**src/rtl/oc_bus_arbiter_pkg.sv**
```systemverilog
// Shared definitions for the open-collector line arbiter: FSM encoding,
// default timing constants and the round-robin pointer helper.
package oc_bus_arbiter_pkg;

  typedef enum logic [1:0] {
    ST_IDLE  = 2'd0,
    ST_GRANT = 2'd1,
    ST_GAP   = 2'd2
  } arb_state_e;

  localparam int DEF_GAP      = 2;
  localparam int DEF_MAX_HOLD = 16;
  localparam int GAP_CNT_W    = 4;

  function automatic int rr_next(input int idx, input int n);
    return (idx + 1 >= n) ? 0 : idx + 1;
  endfunction

endpackage

```
**src/rtl/oc_bus_arbiter_rr_pick.sv**
```systemverilog
// Combinational round-robin search: first asserted request at or after ptr,
// wrapping circularly over N requesters.
module rr_pick
  import oc_bus_arbiter_pkg::*;
#(
  parameter int N     = 4,
  parameter int IDX_W = $clog2(N)
) (
  input  logic [N-1:0]     req,
  input  logic [IDX_W-1:0] ptr,
  output logic             found,
  output logic [IDX_W-1:0] idx
);

  int j;

  // Walk from the farthest position back to ptr so the nearest hit wins.
  always_comb begin
    found = 1'b0;
    idx   = '0;
    j     = 0;
    for (int k = N - 1; k >= 0; k--) begin
      j = (int'(ptr) + k) % N;
      if (req[j[IDX_W-1:0]]) begin
        found = 1'b1;
        idx   = j[IDX_W-1:0];
      end
    end
  end

endmodule

```
**src/rtl/oc_bus_arbiter.sv**
```systemverilog
// Round-robin owner arbiter for a shared wired-AND open-collector line.
// Define OCARB_TIMEOUT_EN to add the MAX_HOLD forced-revoke timer and tmo pulse.
module oc_bus_arbiter
  import oc_bus_arbiter_pkg::*;
#(
  parameter int N        = 4,
  parameter int GAP      = DEF_GAP,
  parameter int MAX_HOLD = DEF_MAX_HOLD
) (
  input  logic                 clk,
  input  logic                 rst,
  input  logic [N-1:0]         req,
  input  logic                 line,
  output logic [N-1:0]         gnt,
  output logic [$clog2(N)-1:0] owner,
  output logic                 busy,
  output logic                 fault,
  output logic                 tmo
);

  localparam int PTR_W = $clog2(N);

  if (N < 2 || N > 8 || GAP < 1 || GAP > 15 || MAX_HOLD < 1) begin : g_bad_param
    $error("oc_bus_arbiter: parameter out of range");
  end

  arb_state_e             state_q, state_d;
  logic [N-1:0]           gnt_q, gnt_d;
  logic [PTR_W-1:0]       owner_q, owner_d;
  logic [PTR_W-1:0]       ptr_q, ptr_d;
  logic                   busy_q, busy_d;
  logic                   fault_q, fault_d;
  logic [GAP_CNT_W-1:0]   gap_cnt_q, gap_cnt_d;
  logic                   pick_found;
  logic [PTR_W-1:0]       pick_idx;
  logic                   owner_req;
  logic                   release_now;

`ifdef OCARB_TIMEOUT_EN
  localparam int HOLD_W = $clog2(MAX_HOLD + 1);
  logic [HOLD_W-1:0]      hold_cnt_q, hold_cnt_d;
  logic                   tmo_q, tmo_d;
  logic                   hold_expired;

  assign hold_expired = (hold_cnt_q == HOLD_W'(MAX_HOLD));
`endif

  rr_pick #(
    .N     (N),
    .IDX_W (PTR_W)
  ) u_rr_pick (
    .req   (req),
    .ptr   (ptr_q),
    .found (pick_found),
    .idx   (pick_idx)
  );

  assign owner_req = req[owner_q];

  always_comb begin
    state_d     = state_q;
    gnt_d       = gnt_q;
    owner_d     = owner_q;
    ptr_d       = ptr_q;
    busy_d      = busy_q;
    fault_d     = fault_q;
    gap_cnt_d   = gap_cnt_q;
    release_now = 1'b0;
`ifdef OCARB_TIMEOUT_EN
    hold_cnt_d  = hold_cnt_q;
    tmo_d       = 1'b0;
`endif

    case (state_q)
      ST_IDLE: begin
        // Nobody may drive the line here, so a low level means a stuck driver.
        if (!line) fault_d = 1'b1;
        if (pick_found) begin
          gnt_d   = {{(N-1){1'b0}}, 1'b1} << pick_idx;
          owner_d = pick_idx;
          busy_d  = 1'b1;
          state_d = ST_GRANT;
`ifdef OCARB_TIMEOUT_EN
          hold_cnt_d = HOLD_W'(1);
`endif
        end
      end

      ST_GRANT: begin
        if (!owner_req) begin
          release_now = 1'b1;
        end
`ifdef OCARB_TIMEOUT_EN
        else if (hold_expired) begin
          release_now = 1'b1;
          tmo_d       = 1'b1;
        end else begin
          hold_cnt_d = hold_cnt_q + 1'b1;
        end
`endif
      end

      ST_GAP: begin
        if (gap_cnt_q == GAP_CNT_W'(1)) begin
          state_d   = ST_IDLE;
          busy_d    = 1'b0;
          gap_cnt_d = '0;
        end else begin
          gap_cnt_d = gap_cnt_q - 1'b1;
        end
      end

      default: begin
        state_d = ST_IDLE;
        gnt_d   = '0;
        busy_d  = 1'b0;
      end
    endcase

    // Releasing owner drops to lowest priority; pullup gets GAP cycles.
    if (release_now) begin
      gnt_d     = '0;
      ptr_d     = PTR_W'(rr_next(int'(owner_q), N));
      gap_cnt_d = GAP_CNT_W'(GAP);
      state_d   = ST_GAP;
`ifdef OCARB_TIMEOUT_EN
      hold_cnt_d = '0;
`endif
    end
  end

  always_ff @(posedge clk) begin
    if (rst) begin
      state_q   <= ST_IDLE;
      gnt_q     <= '0;
      owner_q   <= '0;
      ptr_q     <= '0;
      busy_q    <= 1'b0;
      fault_q   <= 1'b0;
      gap_cnt_q <= '0;
`ifdef OCARB_TIMEOUT_EN
      hold_cnt_q <= '0;
      tmo_q      <= 1'b0;
`endif
    end else begin
      state_q   <= state_d;
      gnt_q     <= gnt_d;
      owner_q   <= owner_d;
      ptr_q     <= ptr_d;
      busy_q    <= busy_d;
      fault_q   <= fault_d;
      gap_cnt_q <= gap_cnt_d;
`ifdef OCARB_TIMEOUT_EN
      hold_cnt_q <= hold_cnt_d;
      tmo_q      <= tmo_d;
`endif
    end
  end

  assign gnt   = gnt_q;
  assign owner = owner_q;
  assign busy  = busy_q;
  assign fault = fault_q;
`ifdef OCARB_TIMEOUT_EN
  assign tmo   = tmo_q;
`else
  assign tmo   = 1'b0;
`endif

endmodule

```
**config.mk**
```make
export PLATFORM = asap7
export DESIGN_NAME = oc_bus_arbiter
export DESIGN_NICKNAME = d
export VERILOG_FILES = /design/src/rtl/oc_bus_arbiter_pkg.sv /design/src/rtl/oc_bus_arbiter_rr_pick.sv /design/src/rtl/oc_bus_arbiter.sv
export SDC_FILE = /design/constraint.sdc
export NUM_CORES = 1
export LEC_CHECK = 0
export BUFFER_PORTS_ARGS = -buffer_cell BUFx2_ASAP7_75t_R
export CAP_MARGIN = 20
export CORE_UTILIZATION = 38
export CORNER = TC
export DETAILED_ROUTE_END_ITERATION = 10
export GPL_TIMING_DRIVEN = 0
export MAX_ROUTING_LAYER = M5
export PLACE_DENSITY = 0.69
export SYNTH_ARGS = -nofsm -noshare
export SYNTH_HDL_FRONTEND = slang
export SYNTH_SLANG_ARGS = --single-unit
```
**constraint.sdc**
```tcl
# times in ps, capacitances in fF
create_clock -name clk -period 215 [get_ports clk]
set_clock_uncertainty 15 [all_clocks]
set_input_delay 43 -clock clk [delete_from_list [all_inputs] [get_ports clk]]
set_output_delay 43 -clock clk [all_outputs]
set_load 2 [all_outputs]
```
==> flow_summary.ini, run 1 <==
[status]
status = finished with violations
violations = setup timing

[power_and_ir_drop]
sw_frac_of_total_pct = 34.3
p_seq_share_pct = 37.5
p_comb_share_pct = 49.5
static-leakage-power_nw = 14.5
p_int_uw = 262
report.power.total_uw = 398
power.density_nw_per_um2 = 24700
peakVddDrop_mv = 11.1
p_sw_uw = 137
clkPwrFrac_pct = 13.0

[yosys]
synthFlopType = DFFHQNx1
synth.avg_cell_area_um2 = 0.129
synth_cells = 98
syn_area_um2 = 12.6
ys_seq_area_share_pct = 37.0
netlist.area_leader.share_pct = 37.0
yosys.cell_count.top_type = INVx1
ys_top_cells_by_area = DFFHQNx1, OA21x2, INVx1
ys_types = 22
synth_top_area_cell = DFFHQNx1
ys_top_cells_by_count = INVx1, DFFHQNx1, OA21x2
synth_nets = 105
yosys_register_bits = 16
yosys_warnings = 1
synthArstFlopShare_pct = 0

[detailed_routing]
top_layer_used = M5
drt_iter0_drc = 12
wl_per_cell_um = 1.26
dr_wl_m4_um = 19
wl_m2_um = 85
dr.pass1.iters = 3
via_count = 933
final_antenna_net_count = 0
viasPerCell = 5.62
drc = 0
wirelength_um = 209
wl_m3_um = 97

[placement]
hpwl_um = 162
routabilityCongestion = 0.512
portBuffers = 14

[cells_and_area]
n_fill_cell = 173
nets = 132
antenna_cells = 0
drive_gt1_share_pct = 55.6
syn2layout_area_growth_pct = 27.7

[setup_path]
startpoint_type = flip-flop
critPathBufInv = 1
cp_top_family = compound AO/OA/AOI/OAI gates
cp_data_required_time_ps = 237
crit_chain = BUFx3, NAND2x1, OA211x2, OAI21x1, AND2x4, OA21x2
endpoint_kind = flip-flop
critPathMaxStageDelay_ps = 54
worstPathArrival_ps = 251
cp_slowest_cell = DFFHQNx1
critPathKind = flip-flop to flip-flop
worstPathMaxFanout = 8

[min_path]
hp-class = primary input to flip-flop

[floorplan]
coreArea_um2 = 32.5
die_h_um = 7.76
die_area_um2 = 60.3
die_x_um = 7.76
io_pins = 16
rows = 21
start_util_pct = 38.9

[global_routing]
grt-ovfl-total = 0
grt_pass1_wl_um = 349
grt_max_degree = 10
grt_pass1_vias = 886
grt_usage_pct = 5.93

[clocking]
path_clk_slew_ps = 31
cts_buffers = 3
clockBufferDepth = 2
cts_tree = done
cts.htree.levels = 1
clk_latency_ps = 45
cts-root-buf = BUFx2
cts.sinks = 16

[job]
maxCapViolCount = 0

[timing]
rsz0062_at_grt = true
min_period_over_period_pct = 107
relSlewSlack_pct = 82.8
setup_slack_ps = -14.0
finalCriticalPeriod_ps = 229
setup-violations-final = 11
fmax_ghz = 4.37
max_slew.worst_pin.slew_ps = 55.1
drv_slew = 0
finalHoldWorstSlack_ps = 7.78
hold_viol_final = 0
==> sequential cells by signal (all words and copies together) (netlist names) <==
signal	count
busy	1
fault	1
gap_cnt_q	4
gnt	4
owner	2
ptr_q	2
state_q	2
==> layout make-up <==
cell class	count	area (um^2)	area share [%]
repair buffers	22	1.72	10.7
inverters	17	0.787	4.88
clock buffers	4	0.335	2.08
well taps	42	1.22	7.59
flip-flops and latches	16	4.68	29.0
plain buffers	3	0.306	1.90
tie cells	1	0.0437	0.271
multi-input cells	61	7.03	43.6
==> stage by stage <==
stage | std cells | cell area (um^2) | setup slack (ps) | TNS, ps | utilization (%)
5_1_grt | 166 | 16.1 | -19.2 | -178 | 49.7
2_1_floorplan | 98 | 12.8 | -7.78 | -37.9 | -
6_report | 166 | 16.1 | -14.0 | -121 | 49.7
4_1_cts | 162 | 15.8 | -16.7 | -135 | 48.6
3_3_place_gp | 154 | 15.1 | -32.1 | -223 | 46.5
3_5_place_dp | 154 | 15.1 | -33.1 | -234 | 46.5
==> layer usage <==
metal | track usage, % | up-vias
M7 | - | -
M6 | - | 0
M5 | 1.96 | 0
M4 | 1.96 | 10
M3 | 9.05 | 41
M2 | 9.33 | 500
M1 | - | 382
==> worst register-to-register path, stage by stage (launching register included) <==
cell,delay [ps]
DFFHQNx1,54
BUFx3,24
NAND2x1,11
OA211x2,38
OAI21x1,22
AND2x4,32
OA21x2,25
==> power groups by stage <==
stage / combinational, mW / sequential (mW) / clock [mW]
floorplan: 0.151 / 0.152 / 0
global placement: 0.176 / 0.154 / 0
detailed placement: 0.177 / 0.154 / 0
CTS: 0.188 / 0.150 / 0.0518
global route: 0.206 / 0.151 / 0.0546
finish: 0.197 / 0.149 / 0.0517
==> cell families after synthesis <==
| group | Yosys count | synth area share, % |
|---|---|---|
| XOR/XNOR | 3 | 3.81 |
| flip-flops | 16 | 37.0 |
| buffers and inverters | 20 | 7.97 |
| AND/OR/NAND/NOR | 25 | 22.2 |
| AO/OA/AOI/OAI | 33 | 28.8 |
| other | 1 | 0.346 |
==> layout by cell type (no fill, tap or decap), types with 2 or more instances in the layout <==
cell	Yosys	routed
AND2x2	4	4
AND2x4	5	5
AND3x1	3	2
AO21x1	4	4
AO221x2	2	2
AO32x1	4	4
AOI21x1	2	2
BUFx2	2	18
BUFx3	0	9
DFFHQNx1	16	15
INVx1	17	14
INVx2	0	3
NAND2x1	7	7
NOR2x1	2	2
OA211x2	6	6
OA21x2	13	13
OAI21x1	2	2
XNOR2x2	3	3
==> path summary, 6_finish.rpt <==
check | start | end | slack [ps] | depth (start not counted)
max | owner[1]$_SDFFE_PP0P_ | state_q[0]$_SDFFE_PP0P_ | -14 | 6
min | rst | fault$_SDFFE_PP0P_ | 8 | 3
max reg2reg | owner[1]$_SDFFE_PP0P_ | state_q[0]$_SDFFE_PP0P_ | -14 | 6
min reg2reg | fault$_SDFFE_PP0P_ | fault$_SDFFE_PP0P_ | 51 | 2
==> timing repair <==
action / CTS / global route
setup endpoints to repair: 11 / 13
hold buffers: 1 / 0
pin swaps: 3 / 2
resized for setup: 1 / 1
endpoints found under the hold margin: 1 / 0
setup buffers: 3 / 4
(Power assumes the default switching activity.)
==> inputs of run 2 (changes only) <==
--- a/config.mk
+++ b/config.mk
@@ -7,12 +7,13 @@
 export LEC_CHECK = 0
 export BUFFER_PORTS_ARGS = -buffer_cell BUFx2_ASAP7_75t_R
 export CAP_MARGIN = 20
-export CORE_UTILIZATION = 38
+export CORE_UTILIZATION = 35
 export CORNER = TC
 export DETAILED_ROUTE_END_ITERATION = 10
 export GPL_TIMING_DRIVEN = 0
 export MAX_ROUTING_LAYER = M5
-export PLACE_DENSITY = 0.69
+export PLACE_DENSITY = 0.65
+export REMOVE_ABC_BUFFERS = 1
 export SYNTH_ARGS = -nofsm -noshare
 export SYNTH_HDL_FRONTEND = slang
 export SYNTH_SLANG_ARGS = --single-unit
==> run 2 against run 1 <==
The run still ends with setup timing unresolved. Flip-flop and latch count is the same. Utilization shrank 2.8 points. Routed wire length is the same. Global-route usage shrank 0.43 points. Die area grew 6.3%. Setup slack lost 1.9 ps.
==> flow_summary.ini, run 2 (same netlist as run 1, synthesis figures left out) <==
[cells_and_area]
nets = 129
multi_input_area_um2 = 6.91
antenna_cells = 0
drive_gt1_share_pct = 54.5
register_area_um2 = 4.71
fin_cells = 163
syn2layout_area_growth_pct = 24.9
layout_commonest_cell = BUFx2
n_fill_cell = 191
final_cell_mix = BUFx2, INVx1, OA21x2, DFFHQNx1

[power_and_ir_drop]
p_comb_share_pct = 47.3
power.density_nw_per_um2 = 24600
p_sw_uw = 133
peakVddDrop_mv = 4.45
sw_frac_of_total_pct = 34.4
clkPwrFrac_pct = 13.2
p_seq_share_pct = 39.4
p_int_uw = 255
static-leakage-power_nw = 14.1

[placement]
placedCellCount = 151
hpwl_um = 162
pre_cts_ws_ps = -41.7
portBuffers = 14
routabilityCongestion = 0.472

[min_path]
hp-class = primary input to flip-flop
hp-start = line
holdPathEnd = fault$_SDFFE_PP0P_
hold_depth = 3

[timing]
finalCriticalPeriod_ps = 231
max_slew.worst_pin.slew_ps = 56.4
drv_slew = 0
hold_viol_final = 0
min_period_over_period_pct = 107
fmax_ghz = 4.33
rsz0062_at_grt = true
setup-violations-final = 11
setup_slack_ps = -16.0
relSlewSlack_pct = 82.4

[global_routing]
grt_pass1_vias = 845
grt_pass1_wl_um = 350
grt-ovfl-total = 0
grt_max_degree = 10
grt_usage_pct = 5.51

[detailed_routing]
wl_m2_um = 83
via_count = 883
final_antenna_net_count = 0
drt_iter0_drc = 34
wl_m3_um = 105
viasPerCell = 5.42
drc = 0
wirelength_um = 209
dr.pass1.iters = 2
wl_per_cell_um = 1.28
dr_wl_m4_um = 7

[clocking]
cts_tree = done
cts_buffers = 3
cts-root-buf = BUFx2
cts.htree.levels = 1
clockBufferDepth = 2
clk_latency_ps = 44
path_clk_slew_ps = 29
cts.sinks = 16

[setup_path]
endpoint_kind = flip-flop
cp_data_required_time_ps = 233
critPathKind = flip-flop to flip-flop
startpoint_type = flip-flop
reg2reg_to = gap_cnt_q[2]$_SDFFE_PP0P_
worstPathMaxFanout = 8
cp_slowest_cell = DFFHQNx2
rrSetupSlack_ps = -16
worstPathArrival_ps = 249
reg2regPathDepth = 5
timing.rr.start = owner[1]$_SDFFE_PP0P_
critPathMaxStageDelay_ps = 76
crit_chain = NAND2x1, OA211x2, OAI21x1, AND2x4, OA21x2

[floorplan]
die_x_um = 8.01
rows = 21
die_area_um2 = 64.1
coreArea_um2 = 33.7
die_h_um = 8.01
start_util_pct = 37.5
io_pins = 16

[status]
violations = setup timing
status = finished with violations

[job]
maxCapViolCount = 0
-- run 2: changes by cell type in the layout (fill, tap and decap cells not counted) --
| cell | before | now |
|---|---|---|
| BUFx2 | 18 | 17 |
| INVx2 | 3 | 2 |
| AND3x4 | 1 | 0 |
| BUFx3 | 9 | 7 |
| AND3x1 | 2 | 3 |
| INVx1 | 14 | 15 |
| DFFHQNx1 | 15 | 13 |
| DFFHQNx2 | 1 | 3 |
-- run 2: layout make-up --
class / instances / share of cell area, %
flip-flops and latches: 16 / 29.9
well taps: 42 / 7.76
repair buffers: 22 / 11.3
tie cells: 1 / 0.277
inverters: 17 / 4.90
multi-input cells: 61 / 43.8
clock buffers: 4 / 2.13
-- run 2: how the worst max path moves through the flow --
stage	start	endpoint	slack, ps	cells past startpoint
6_report	owner[1]$_SDFFE_PP0P_	gap_cnt_q[2]$_SDFFE_PP0P_	-16	5
5_1_grt	owner[1]$_SDFFE_PP0P_	gap_cnt_q[2]$_SDFFE_PP0P_	-22	5
4_1_cts	owner[1]$_SDFFE_PP0P_	gap_cnt_q[2]$_SDFFE_PP0P_	-14	5
3_5_place_dp	req[0]	gnt[1]$_SDFFE_PP0P_	-42	6
3_3_place_gp	req[0]	gnt[1]$_SDFFE_PP0P_	-40	6
2_1_floorplan	state_q[1]$_SDFFE_PP0P_	gap_cnt_q[3]$_SDFFE_PP0P_	-26	5
-- run 2: power by group through the flow --
stage / clock (mW) / sequential, mW / combinational (mW)
6_report: 0.0514 / 0.153 / 0.184
5_1_grt: 0.0552 / 0.155 / 0.193
4_1_cts: 0.0530 / 0.153 / 0.183
3_5_place_dp: 0 / 0.161 / 0.159
3_3_place_gp: 0 / 0.161 / 0.158
2_1_floorplan: 0 / 0.158 / 0.134
-- run 2: worst max-delay path, delay by kind of cell, from the launching register on --
family           cells  cell delay [ps]
AND/OR/NAND/NOR      2               44
flip-flops           1               76
AO/OA/AOI/OAI        3               84
-- run 2: metal layers --
layer	track usage, %	up-vias	share of wire, %
M1	-	376	-
M3	8.53	25	50
M6	-	0	0
M5	2.76	0	6.2
M4	1.01	11	3.3
M2	8.38	471	40
M7	-	-	0
-- run 2: what timing repair did --
item | in CTS | in global routing
endpoints found under the setup margin | 15 | 15
endpoints found under the hold margin | 1 | 0
gates resized for setup | 5 | 1
gates cloned | 0 | 0
pin swaps | 4 | 2
setup buffers | 6 | 1
hold buffers | 1 | 0
-- run 2: through the flow --
stage / hold WS (ps) / setup TNS [ps] / area (um^2) / utilization [%] / power [mW]
after floorplan: 25.2 / -123 / 12.4 / - / 0.292
after global placement: 43.7 / -351 / 14.6 / 43.4 / 0.319
after detailed placement: 44.6 / -359 / 14.6 / 43.4 / 0.320
after CTS: 4.57 / -96.5 / 15.7 / 46.5 / 0.389
after global routing: 4.59 / -174 / 15.8 / 46.8 / 0.403
final: 6.59 / -114 / 15.8 / 46.8 / 0.388
==> inputs of run 3 (changes only) <==
--- a/config.mk
+++ b/config.mk
@@ -9,6 +9,7 @@
 export CAP_MARGIN = 20
 export CORE_UTILIZATION = 35
 export CORNER = TC
+export CTS_BUF_LIST = BUFx4_ASAP7_75t_R BUFx8_ASAP7_75t_R
 export DETAILED_ROUTE_END_ITERATION = 10
 export GPL_TIMING_DRIVEN = 0
 export MAX_ROUTING_LAYER = M5
@@ -17,3 +18,4 @@
 export SYNTH_ARGS = -nofsm -noshare
 export SYNTH_HDL_FRONTEND = slang
 export SYNTH_SLANG_ARGS = --single-unit
+export TNS_END_PERCENT = 30
==> run 3 against run 2 <==
The flow still finishes with violations (setup timing). Setup slack better by 2.9 ps. Fmax is 1.3% higher. Hold slack worse by 3.3 ps. Clock-buffer cell count stayed put. Die area stayed put. First-iteration DRC count is 35% lower. Utilization is 0.30 points higher. Combinational power hardly changed. Critical path depth stayed put. Largest cell class unchanged.
==> flow_summary.ini, run 3 (same netlist as run 1, synthesis figures left out) <==
[floorplan]
start_util_pct = 37.5
io_pins = 16
die_area_um2 = 64.1
die_h_um = 8.01
coreArea_um2 = 33.7
die_x_um = 8.01
rows = 21

[setup_path]
cp_top_family = compound AO/OA/AOI/OAI gates
endpoint_kind = flip-flop
cp_slowest_cell = DFFHQNx2
critPathBufInv = 0
rrSetupSlack_ps = -13
worstPathArrival_ps = 253
cp_data_required_time_ps = 240
crit_chain = NAND2x1, OA211x2, OAI21x1, AND2x4, OA21x2
timing.rr.start = owner[1]$_SDFFE_PP0P_
critPathMaxStageDelay_ps = 73
startpoint = owner[1]$_SDFFE_PP0P_
startpoint_type = flip-flop
critPathKind = flip-flop to flip-flop
worstPathMaxFanout = 8

[global_routing]
grt_usage_pct = 5.48
grt_pass1_vias = 857
grt_util_m2_pct = 8.50
grt_max_degree = 10
globalRoute.busiestLayer = M3
m3_usage_pct = 8.63
grt_pass1_wl_um = 353
grt-ovfl-total = 0
grt_use_m4_pct = 1.01

[status]
violations = setup timing
status = finished with violations

[clocking]
cts_tree = done
path_clk_slew_ps = 20
clockBufferDepth = 2
clk_latency_ps = 50
cts.sinks = 16
cts_buffers = 3
cts.htree.levels = 1
cts-root-buf = BUFx4

[placement]
place_area_um2 = 14.6
routabilityCongestion = 0.472
pre_cts_ws_ps = -41.7
hpwl_um = 162
portBuffers = 14
placedCellCount = 151

[detailed_routing]
viasPerCell = 5.39
drt_iter0_drc = 22
final_antenna_net_count = 0
wl_per_cell_um = 1.28
dr.pass1.iters = 2
via_count = 879
drc = 0
wirelength_um = 209

[cells_and_area]
layout_commonest_cell = INVx1
n_fill_cell = 189
syn2layout_area_growth_pct = 25.8
final_cell_mix = INVx1, BUFx2, OA21x2, DFFHQNx1, BUFx3
drive_gt1_share_pct = 55.4
nets = 129
design_area_um2 = 15.9
antenna_cells = 0
fin_cells = 163

[power_and_ir_drop]
sw_frac_of_total_pct = 32.9
peakVddDrop_mv = 4.89
power.density_nw_per_um2 = 25500
clkPwrFrac_pct = 17.1
p_sw_uw = 133
p_int_uw = 272
p_comb_share_pct = 45.0
static-leakage-power_nw = 14.2
p_seq_share_pct = 38.0

[job]
maxCapViolCount = 0

[timing]
hold_viol_final = 0
setup_slack_ps = -13.0
fmax_ghz = 4.39
rsz0062_at_grt = true
setup-violations-final = 10
relSlewSlack_pct = 82.3
min_period_over_period_pct = 106
max_slew.worst_pin.slew_ps = 56.5
finalCriticalPeriod_ps = 228
drv_slew = 0

[min_path]
hp-start = line
hp-class = primary input to flip-flop
==> run 3: cell types whose count changed in the layout (fill, tap and decap cells not counted) <==
cell | before | now
BUFx2 | 17 | 14
BUFx4 | 0 | 3
AND3x1 | 3 | 2
AND3x2 | 0 | 1
BUFx3 | 7 | 8
BUFx4f | 1 | 0
BUFx6f | 1 | 0
BUFx8 | 0 | 1
==> run 3: tightest hold or removal path, cell delays in order <==
cell and delay, ps:
BUFx2 13, OA21x2 19, NOR2x1 8
==> run 3: through the flow <==
stage	TNS, ps	utilization (%)	total power, mW	hold slack [ps]
6_report	-91.5	47.1	0.405	3.27
5_1_grt	-146	47.1	0.419	3.14
3_3_place_gp	-351	43.4	0.319	43.7
3_5_place_dp	-359	43.4	0.320	44.6
4_1_cts	-79.1	47.1	0.407	2.28
2_1_floorplan	-123	-	0.292	25.2
==> run 3: worst paths after layout <==
check                              endpoint  cells past startpoint
setup reg to reg  gap_cnt_q[2]$_SDFFE_PP0P_                      5
hold reg to reg          fault$_SDFFE_PP0P_                      2
hold / removal           fault$_SDFFE_PP0P_                      3
setup / recovery  gap_cnt_q[2]$_SDFFE_PP0P_                      5
==> run 3: final cells by class <==
cell class                      instances  area [um^2]  share of cell area [%]
Clock buffer                            4        0.481                    3.03
Inverter                               17        0.773                    4.87
Multi-Input combinational cell         61         6.93                    43.6
Sequential cell                        16         4.71                    29.7
Tap cell                               42         1.22                    7.71
Tie cell                                1       0.0437                   0.275
Timing Repair Buffer                   22         1.72                    10.8
==> run 3: power groups by stage <==
stage / logic (mW) / clock network [mW] / registers, mW
after floorplan: 0.134 / 0 / 0.158
after global placement: 0.158 / 0 / 0.161
after detailed placement: 0.159 / 0 / 0.161
after CTS: 0.183 / 0.0703 / 0.153
after global routing: 0.191 / 0.0727 / 0.155
final: 0.182 / 0.0690 / 0.154
==> run 3: routing by layer <==
metal / wire length [um] / share of wire [%]
M6: 0 / 0
M5: 10 / 4.8
M2: 87 / 42
M4: 7 / 3.3
M3: 103 / 49
M7: 0 / 0
==> run 3: timing repair <==
action / in CTS / in global routing
setup buffers: 7 / 0
gates resized for setup: 6 / 1
endpoints found under the hold margin: 1 / 0
hold buffers: 1 / 0
pin swaps: 0 / 0
setup endpoints to repair: 15 / 12
